==> config.mk <==
export PLATFORM = asap7
export DESIGN_NAME = uart_tx_arbiter
export DESIGN_NICKNAME = d
export VERILOG_FILES = /design/src/rtl/uart_tx_arbiter.sv
export SDC_FILE = /design/constraint.sdc
export NUM_CORES = 1
export LEC_CHECK = 0
export BUFFER_PORTS_ARGS = -buffer_cell BUFx2_ASAP7_75t_R
export CAP_MARGIN = 10
export CORE_MARGIN = 2
export CORE_UTILIZATION = 30
export CORNER = WC
export CTS_CLUSTER_SIZE = 30
export DETAILED_ROUTE_END_ITERATION = 8
export GPL_TIMING_DRIVEN = 0
export PLACE_DENSITY = 0.54
export SLEW_MARGIN = 25
export SYNTH_ARGS = -nofsm -noshare
export SYNTH_HDL_FRONTEND = slang
export SYNTH_SLANG_ARGS = --single-unit
==> constraint.sdc <==
# times in ps, capacitances in fF
create_clock -name clk_i -period 900 [get_ports clk_i]
set_clock_uncertainty 5 [all_clocks]
set_input_delay 180 -clock clk_i [delete_from_list [all_inputs] [get_ports clk_i]]
set_output_delay 180 -clock clk_i [all_outputs]
set_load 0.5 [all_outputs]
==> src/rtl/uart_tx_arbiter.sv <==
// Round-robin, message-granular arbiter that shares one UART transmitter among N_REQ byte streams.
// Each byte is issued only when the UART is ready, then the arbiter waits for the frame to go busy and finish.
//
// state     | meaning
// IDLE      | no owner; pick next requester searching from ptr
// ISSUE     | owner holds grant; hand its next byte to the UART when ready
// WAIT_BUSY | byte issued; wait for UART rdy to drop
// WAIT_DONE | UART shifting the frame; wait for rdy to return
module uart_tx_arbiter #(
    parameter int N_REQ        = 4,
    parameter int HOLD_TIMEOUT = 100000,
    parameter int BUSY_TIMEOUT = 16
) (
    input  logic               clk_i,
    input  logic               rst_i,
    input  logic [8*N_REQ-1:0] req_data_i,
    input  logic [N_REQ-1:0]   req_vld_i,
    input  logic [N_REQ-1:0]   req_last_i,
    output logic [N_REQ-1:0]   req_ack_o,
    output logic [N_REQ-1:0]   grant_o,
    output logic [7:0]         uart_data_o,
    output logic               uart_vld_o,
    input  logic               uart_rdy_i,
    output logic               busy_o,
    output logic               err_o
);

    localparam int IW = $clog2(N_REQ);
    localparam int HW = $clog2(HOLD_TIMEOUT + 1);
    localparam int BW = $clog2(BUSY_TIMEOUT + 1);
    localparam logic [HW-1:0] HOLD_LOAD = HW'(HOLD_TIMEOUT - 1);
    localparam logic [BW-1:0] BUSY_LOAD = BW'(BUSY_TIMEOUT - 1);

    typedef enum logic [1:0] {
        IDLE      = 2'd0,
        ISSUE     = 2'd1,
        WAIT_BUSY = 2'd2,
        WAIT_DONE = 2'd3
    } state_t;

    state_t          state, state_n;
    logic [IW-1:0]   owner, owner_n;
    logic [IW-1:0]   ptr, ptr_n;
    logic [IW-1:0]   release_ptr;
    logic [IW-1:0]   pick, cand;
    logic            found;
    logic [HW-1:0]   hold_cnt, hold_cnt_n;
    logic [BW-1:0]   busy_cnt, busy_cnt_n;
    logic            last_q, last_n;
    logic [N_REQ-1:0] ack_n, grant_n;
    logic [7:0]      data_n;
    logic            vld_n, err_n;

    assign release_ptr = (owner == IW'(N_REQ - 1)) ? '0 : owner + 1'b1;

    // First requesting index at or after ptr, wrapping modulo N_REQ.
    always_comb begin
        found = 1'b0;
        pick  = '0;
        cand  = '0;
        for (int i = 0; i < N_REQ; i++) begin
            cand = IW'((int'(ptr) + i) % N_REQ);
            if (!found && req_vld_i[cand]) begin
                found = 1'b1;
                pick  = cand;
            end
        end
    end

    always_comb begin
        state_n    = state;
        owner_n    = owner;
        ptr_n      = ptr;
        hold_cnt_n = hold_cnt;
        busy_cnt_n = busy_cnt;
        last_n     = last_q;
        data_n     = uart_data_o;
        vld_n      = 1'b0;
        ack_n      = '0;
        err_n      = 1'b0;
        grant_n    = '0;

        unique case (state)
            IDLE: begin
                if (found) begin
                    owner_n    = pick;
                    hold_cnt_n = HOLD_LOAD;
                    state_n    = ISSUE;
                end
            end
            ISSUE: begin
                if (req_vld_i[owner]) begin
                    if (uart_rdy_i) begin
                        vld_n        = 1'b1;
                        data_n       = req_data_i[{owner, 3'b000} +: 8];
                        ack_n[owner] = 1'b1;
                        last_n       = req_last_i[owner];
                        hold_cnt_n   = HOLD_LOAD;
                        busy_cnt_n   = BUSY_LOAD;
                        state_n      = WAIT_BUSY;
                    end
                end else if (hold_cnt == '0) begin
                    err_n   = 1'b1;
                    ptr_n   = release_ptr;
                    state_n = IDLE;
                end else begin
                    hold_cnt_n = hold_cnt - 1'b1;
                end
            end
            WAIT_BUSY: begin
                if (!uart_rdy_i) begin
                    state_n = WAIT_DONE;
                end else if (busy_cnt == '0) begin
                    err_n   = 1'b1;
                    ptr_n   = release_ptr;
                    state_n = IDLE;
                end else begin
                    busy_cnt_n = busy_cnt - 1'b1;
                end
            end
            WAIT_DONE: begin
                if (uart_rdy_i) begin
                    if (last_q) begin
                        ptr_n   = release_ptr;
                        state_n = IDLE;
                    end else begin
                        hold_cnt_n = HOLD_LOAD;
                        state_n    = ISSUE;
                    end
                end
            end
            default: state_n = IDLE;
        endcase

        if (state_n != IDLE) begin
            grant_n[owner_n] = 1'b1;
        end
    end

    always_ff @(posedge clk_i) begin
        if (rst_i) begin
            state       <= IDLE;
            owner       <= '0;
            ptr         <= '0;
            hold_cnt    <= '0;
            busy_cnt    <= '0;
            last_q      <= 1'b0;
            req_ack_o   <= '0;
            grant_o     <= '0;
            uart_data_o <= 8'h00;
            uart_vld_o  <= 1'b0;
            busy_o      <= 1'b0;
            err_o       <= 1'b0;
        end else begin
            state       <= state_n;
            owner       <= owner_n;
            ptr         <= ptr_n;
            hold_cnt    <= hold_cnt_n;
            busy_cnt    <= busy_cnt_n;
            last_q      <= last_n;
            req_ack_o   <= ack_n;
            grant_o     <= grant_n;
            uart_data_o <= data_n;
            uart_vld_o  <= vld_n;
            busy_o      <= (state_n != IDLE);
            err_o       <= err_n;
        end
    end

endmodule

* Word-level counts from Yosys, hierarchy flattened
Cells that the tools add are included.
Cells by class: bitwise operators 4, reductions and logical operators 22, $lt $le $gt $ge 8, equal/unequal tests 17, mux-type cells 61, div/mod/pow operators 0, $mul 0, shifts and indexed selects 1, $add $sub $neg 6
Operators by type and width (number):
- 2-to-1 mux 17 bit | 6
- case mux 17 bit (3 select lines) | 1
- 2-to-1 mux 2 bit | 20
- variable part select 32 x 6 -> 8 bit | 1
- inequality test 2 bit, second input constant | 11
- 2-to-1 mux 5 bit | 4
- < comparator 2 x 3 -> 1 bit, second input constant | 6
- 2-to-1 mux 1 bit | 18
- logical NOT 17 bit | 1
- subtractor 17 x 1 -> 17 bit, second input constant | 1
- binary-select mux 1 bit (select 2 bit) | 6
- case mux 5 bit (2 select lines) | 1
- case mux 2 bit (4 select lines) | 1
- AND reduction 7 bit | 1
- equality test 2 bit, second input constant | 3
- inequality test 3 bit, second input constant | 2
- case mux 2 bit (3 select lines) | 1
- AND reduction 6 bit | 1
- nonzero test 3 bit | 2
- logical AND 1 bit | 5
- logical NOT 5 bit | 1
- AND reduction 5 bit | 1
- subtractor 5 x 1 -> 5 bit, second input constant | 1
- adder 2 x 1 -> 2 bit, second input constant | 2
- other kinds (13) | 22
Storage, ports and cells: flip-flop bits (word level) 48, memory bits (writable) 0, word-level logic and storage cells 131, latch bits 0, input port bits 43, memory bits (read-only) 0, memories 0

* Logic depth before layout (Yosys ltp)
Gate-level depths: netlist (run 1).
depth after elaboration 18, gate-level depth with buffers 10, mapped depth without buffers 6

* Worst setup path after synthesis (run 1)
No wires, ideal clock.
path kind input port to flip-flop, from in req_vld_i[3], to reg hold_cnt[0], path slack 360.3 ps, stages on the path 9, path buffers 3, arrival 526.8 ps, cells stage by stage INVx1 > OA211x2 > BUFx3 > OAI21x1 > AO21x2 > BUFx6f > NAND2x1 > OA211x2 > BUFx6f
On the way: longest elaborated chain between the ends 14
RTL lines:
- start: declaration | line 17 | input logic [N_REQ-1:0] req_vld_i,
- binary-select mux 1 bit (select 2 bit) | line 63 | if (!found && req_vld_i[cand]) begin
- 2-to-1 mux 1 bit (implied by the code) | line 63
- 2-to-1 mux 1 bit | line 63
- logical NOT 1 bit | line 63
- logical AND 1 bit | line 63
- 2-to-1 mux 1 bit | line 63
- logical NOT 1 bit | line 63
- logical AND 1 bit | line 63
- 2-to-1 mux 1 bit | line 63
- logical NOT 1 bit | line 63
- logical AND 1 bit | line 63
- 2-to-1 mux 1 bit | line 63
- inequality test 2 bit (no source line)
- AND reduction 6 bit (no source line)
- end signal: assignment | line 158 | hold_cnt <= hold_cnt_n;
- end: declaration | line 47 | logic [HW-1:0] hold_cnt, hold_cnt_n;
Parallel ways exist; a longest one is shown, timed or not. The select of a mux whose other input is x is not followed. A chain may end at the register's enable or synchronous reset.

* Worst setup path in the final report (run 1)
from reg owner[0], to reg hold_cnt[12]
On the way: longest elaborated chain between the ends 4
RTL lines:
- start: declaration | line 42 | logic [IW-1:0] owner, owner_n;
- start signal: assignment | line 156 | owner <= owner_n;
- binary-select mux 1 bit (select 2 bit) * | line 92 | if (req_vld_i[owner]) begin
- 2-to-1 mux 1 bit (implied by the code) * | line 92
- inequality test 3 bit (no source line) or 2-to-1 mux 17 bit (tied branches)
- AND reduction 6 bit (no source line) or case mux 17 bit (3 select lines) (tied branches)
Every way passes the cells marked *; elsewhere a longest branch is shown, timed or not. The select of a mux whose other input is x is not followed.

==> results of run 1 <==
## cell usage in the layout (no fill, tap or decap), drive strengths merged
cell type and count:
AO32 1, NOR2 7, NAND3 2, OR3 8
AOI22 1, OR5 4, OR4 5, OR2 12
AND5 4, OA21 24, INV 52, BUF 109
XNOR2 3, DFFHQN 48, OA211 26, AO22 2
AND2 25, OAI21 5, NAND2 26, AO21 37
XOR2 1, AND4 14, AOI211 1, AOI21 16
OA31 1, AND3 20
## registers in the layout, indices dropped and copies added, names as in the netlist, 2 cells and up
signal / cells
busy_cnt: 5
grant_o: 4
hold_cnt: 17
owner: 2
ptr: 2
req_ack_o: 4
state: 2
uart_data_o: 8
## through the flow
stage | setup WS [ps] | instances | power [mW]
2_1_floorplan | 360 | 385 | 0.124
3_3_place_gp | 280 | 534 | 0.135
3_5_place_dp | 280 | 534 | 0.135
4_1_cts | 367 | 542 | 0.170
5_1_grt | 345 | 542 | 0.176
6_report | 372 | 542 | 0.169
## final cells by class
| type | count | area share [%] |
|---|---|---|
| Sequential cell | 48 | 26.5 |
| Buffer | 40 | 6.66 |
| Inverter | 52 | 4.31 |
| Multi-Input combinational cell | 245 | 47.0 |
| Timing Repair Buffer | 61 | 8.43 |
| Clock buffer | 8 | 2.16 |
| Tap cell | 88 | 4.87 |
## worst max-delay path, cell delays in order (launching register included)
cell and delay, ps:
DFFHQNx1 122, INVx1 30, OA211x2 62, BUFx3 39
OAI21x1 63, NOR2x1 79, AO21x1 46, OA211x2 53
BUFx3 28
## cells by family after synthesis
kind of cell,synth area share [%]
buf+inv,13.0
flops,31.4
xor+xnor,1.44
simple gates,27.0
compound gates,27.1
## routing by layer
layer  vias up  share of wire, %  track usage, %
M5           0               2.7            1.03
M6           0                 0               0
M3         134                45            8.58
M7           -                 0               0
M2        1766                42            9.43
M1        1437                 -               -
M4          34                11            3.28
## power by group through the flow
stage | clock network [mW] | registers, mW | logic, mW
after floorplan | 0 | 0.0662 | 0.0577
after global placement | 0 | 0.0671 | 0.0678
after detailed placement | 0 | 0.0672 | 0.0682
after CTS | 0.0367 | 0.0650 | 0.0684
after global routing | 0.0381 | 0.0655 | 0.0719
final | 0.0359 | 0.0650 | 0.0680
## worst paths after layout
check | from | to | slack, ps
hold / removal | busy_cnt[4]$_SDFFE_PP0P_ | busy_cnt[4]$_SDFFE_PP0P_ | 87
setup / recovery | owner[0]$_SDFF_PP0_ | hold_cnt[12]$_SDFFE_PP0P_ | 372
hold reg to reg | busy_cnt[4]$_SDFFE_PP0P_ | busy_cnt[4]$_SDFFE_PP0P_ | 87
setup reg to reg | owner[0]$_SDFF_PP0_ | hold_cnt[12]$_SDFFE_PP0P_ | 372
==> results.yml, run 1 <==
status:
  status: "completed"
global_routing:
  gr-total-overflow: 0
  grt_max_degree: 15
  grt_usage_pct: 4.56
  grt_pass1_vias: 3305
  grt_pass1_wl_um: 1580
sta:
  slew_headroom_pct: 63.7
  hold_slack_ps: 87.4
  fin_crit_sh_pct: 58.6
  finalSetupTns_ps: 0
  timing_hold_violations_final: 0
  setup_violations: 0
  rsz0062_at_grt: "false"
  drv_slew: 0
  tightest_slew_ps: 116
  fmax_mhz: 1890
  finalWorstPathRequiredPeriod_ps: 528
route:
  drt_pass1_iterations: 2
  drc: 0
  wl_per_cell_um: 1.80
  viasPerCell: 6.22
  totalWireLength_um: 975
  num_vias: 3371
  wl_m2_um: 405
  drt_iter0_drc: 116
  wl_m4_um: 107
  final_antenna_net_count: 0
  routed-wl-m3_um: 436
setup_path:
  crit_type: "register to register"
  rr_worst_depth: 8
  crit_required_ps: 984
  crit_path_end_kind: "register"
  arrival_ps: 612
  cp_max_fo: 9
  cp-start-kind: "register"
power_and_ir_drop:
  peakVddDrop_mv: 0.665
  p_sw_mw: 0.0534
  cellInternalPower_mw: 0.115
  p_clk_share_pct: 21.2
  p_comb_share_pct: 40.3
  p_sw_share_pct: 31.6
  p_leak_nw: 659
  pwr-share-seq_pct: 38.5
  powerDensity_nw_per_um2: 3200
logic_synthesis:
  async_reset_ff_share_pct: 0
  synth_area_leaders: "DFFHQNx1 31%, AO21x1 7.1%, OA211x2 6.8%, OA21x2 5.5%, INVx1 5.1%"
  syn_area_um2: 44.6
  synth.top_cell.area_share_pct: 31.4
  ys_types: 33
  synth_fp_nets: 428
  synth-seq-area-share_pct: 31.4
  yosys_warnings: 1
  ys_ff_latch: 48
  yosys.area.top_type: "DFFHQNx1"
  synth_most_common_cell: "INVx1"
  avgSynthCellArea_um2: 0.116
  ys.flop_type: "DFFHQNx1"
  netlist_instances: 385
  synthTopCellsByCount: "52 x INVx1, 48 x DFFHQNx1, 36 x AO21x1"
layout:
  design_area_um2: 52.7
  drive_above_1_share_pct: 45.8
  nFillCells: 730
  fin_nets: 496
  seqCellArea_um2: 14.0
  multiInputGateArea_um2: 24.8
  final_util_pct: 36.7
  antenna_cells: 0
  syn2layout_area_growth_pct: 18.3
place:
  gp_congestion: 0.533
  port_buffers: 61
  place.detailed.hpwl_um: 769
  place_area_um2: 51.6
floorplan:
  start_util_pct: 31.0
  die_area_um2: 262
  die_w_um: 16.2
  num_rows: 44
  core_area_um2: 144
  io_pins: 62
  die_y_um: 16.2
clocking:
  cts-hold-fix-buffers: 0
  cts_setup_buffers: 0
  cts_sinks: 48
  cts_buffers: 5
  cts_max_level: 2
  path_clk_slew_ps: 43
  root_buffer: "BUFx4"
  cts_tree: "built"
  clock_path_buffers: 2
  cts_resized: 0
  clk_latency_ps: 87
worst_hold_path:
  hold_depth: 2
  hp-class: "register to register"
run:
  max_cap_viol_count: 0
No activity file was read; power rests on OpenSTA's default activity.
==> inputs of run 2 (changes only) <==
clock period = 510 ps   (was 900 ps; I/O delays follow)
==> run 2 against run 1 <==
Wire length up 0.41%. Non-clock buffer count is 13 higher. Sequential power increased by 75%. Sequential cell count unchanged. Total power increased by 79%. First-iteration DRC count down 1.7%. Register-to-register slack worse by 360 ps.
==> results.yml, run 2 (synthesis results as in run 1) <==
floorplan:
  core_area_um2: 144
  num_rows: 44
  start_util_pct: 31.0
  io_pins: 62
  die_y_um: 16.2
  die_area_um2: 262
  die_w_um: 16.2
run:
  max_cap_viol_count: 0
sta:
  tightest_slew_ps: 99.1
  finalSetupTns_ps: 0
  fin_crit_sh_pct: 96.7
  drv_slew: 0
  timing_hold_violations_final: 0
  setup_slack_ps: 16.7
  setup_violations: 0
  fmax_mhz: 2030
  hold_slack_ps: 31.9
  finalWorstPathRequiredPeriod_ps: 493
  slew_headroom_pct: 69.0
power_and_ir_drop:
  p_sw_share_pct: 31.6
  powerDensity_nw_per_um2: 5620
  pwr-share-seq_pct: 37.6
  cellInternalPower_mw: 0.206
  peakVddDrop_mv: 1.18
  p_comb_share_pct: 41.5
  p_clk_share_pct: 21.0
  p_leak_nw: 679
  p_sw_mw: 0.0955
setup_path:
  slowest_stage: "DFFHQNx1"
  crit_path_cell_trace: "BUFx2 -> NAND2x1 -> OA211x2 -> BUFx3 -> OA211x2 -> AO21x2 -> BUFx6f -> AOI21x1 -> OA211x2 -> BUFx3"
  cp_num_buf_inv: 4
  arrival_ps: 557
  cp-start-kind: "register"
  crit_path_end_kind: "register"
  critical_path.max_stage_delay_ps: 94
  crit_family: "compound AO/OA/AOI/OAI gates"
  crit_start: "owner[1]$_SDFF_PP0_"
  r2r-start: "owner[1]$_SDFF_PP0_"
  crit_required_ps: 573
  path_common_cell: "OA211x2"
  crit_type: "register to register"
  cp_max_fo: 10
worst_hold_path:
  hp-class: "input port to register"
  min_from: "rst_i"
global_routing:
  globalRoutem2Util_pct: 9.40
  gr-total-overflow: 0
  grt.busiest_layer: "M2"
  grt_usage_pct: 4.56
  grtUsagem4_pct: 3.26
  grt_pass1_wl_um: 1580
  grt_max_degree: 15
  grt_pass1_vias: 3317
  use_m3_pct: 8.61
route:
  drt_pass1_iterations: 3
  viasPerCell: 6.23
  wl_per_cell_um: 1.76
  num_vias: 3456
  totalWireLength_um: 979
  drt_iter0_drc: 114
  final_antenna_net_count: 0
  drc: 0
clocking:
  cts_sinks: 48
  cts-hold-fix-buffers: 0
  root_buffer: "BUFx4"
  cts_max_level: 2
  clock_path_buffers: 2
  cts_tree: "built"
  path_clk_slew_ps: 43
  cts_buffers: 5
  clk_latency_ps: 88
layout:
  finalNonFillerCells: 555
  nFillCells: 736
  final_cell_mix: "99 x BUFx2, 52 x INVx1, 48 x DFFHQNx1, 36 x AO21x1"
  final_common_cell: "BUFx2"
  largest_reg_flops: 17
  top_register: "hold_cnt"
  drive_above_1_share_pct: 47.5
  syn2layout_area_growth_pct: 20.7
  multiInputGateArea_um2: 24.9
  design_area_um2: 53.8
  seqCellArea_um2: 14.0
  antenna_cells: 0
  reg.largest.list: "hold_cnt (17), uart_data_o (8), busy_cnt (5)"
  fin_nets: 509
place:
  place_area_um2: 51.6
  dpl.cell_count: 534
  place.detailed.hpwl_um: 769
  pre_cts_slack_ps: -32.3
  gp_congestion: 0.533
  port_buffers: 61
status:
  status: "completed"
==> run 2: changes by cell type in the layout (fill, tap and decap cells not counted), sizes merged <==
| cell | delta |
|---|---|
| BUF | +13 |
==> run 2: layout make-up <==
cell class / instances / area share [%]
inverters: 52 / 4.23
clock buffers: 8 / 2.11
multi-input cells: 245 / 46.2
flip-flops and latches: 48 / 26.0
plain buffers: 40 / 6.53
well taps: 88 / 4.77
repair buffers: 74 / 10.2
==> run 2: path summary, 6_finish.rpt <==
check	cells past startpoint	endpoint	slack, ps
max	10	hold_cnt[7]$_SDFFE_PP0P_	17
min	2	uart_vld_o$_SDFF_PP0_	32
max reg2reg	10	hold_cnt[7]$_SDFFE_PP0P_	17
min reg2reg	2	busy_cnt[4]$_SDFFE_PP0P_	87
==> run 2: power groups by stage <==
stage	Sequential [mW]	Clock (mW)	Combinational, mW
detailed placement	0.118	0	0.120
finish	0.114	0.0634	0.125
CTS	0.114	0.0648	0.123
global placement	0.118	0	0.119
global route	0.114	0.0672	0.133
floorplan	0.117	0	0.101
==> run 2: timing repair <==
item                       4_1_cts  5_1_grt
setup buffers                    5        8
setup endpoints to repair       14        4
hold endpoints to repair         0        0
gates cloned                     0        0
pin swaps                        1        1
resized for setup                1        0
==> run 2: per-layer routing <==
metal  up-vias  wire [um]
M1        1463          -
M2        1792        400
M3         167        438
M4          34        113
M5           0         26
M6           0          0
M7           -          0
==> run 2: per-stage QoR <==
stage	total power, mW	util (%)
global placement	0.238	35.9
CTS	0.302	37.0
finish	0.302	37.4
detailed placement	0.238	35.9
floorplan	0.218	-
global route	0.314	37.4
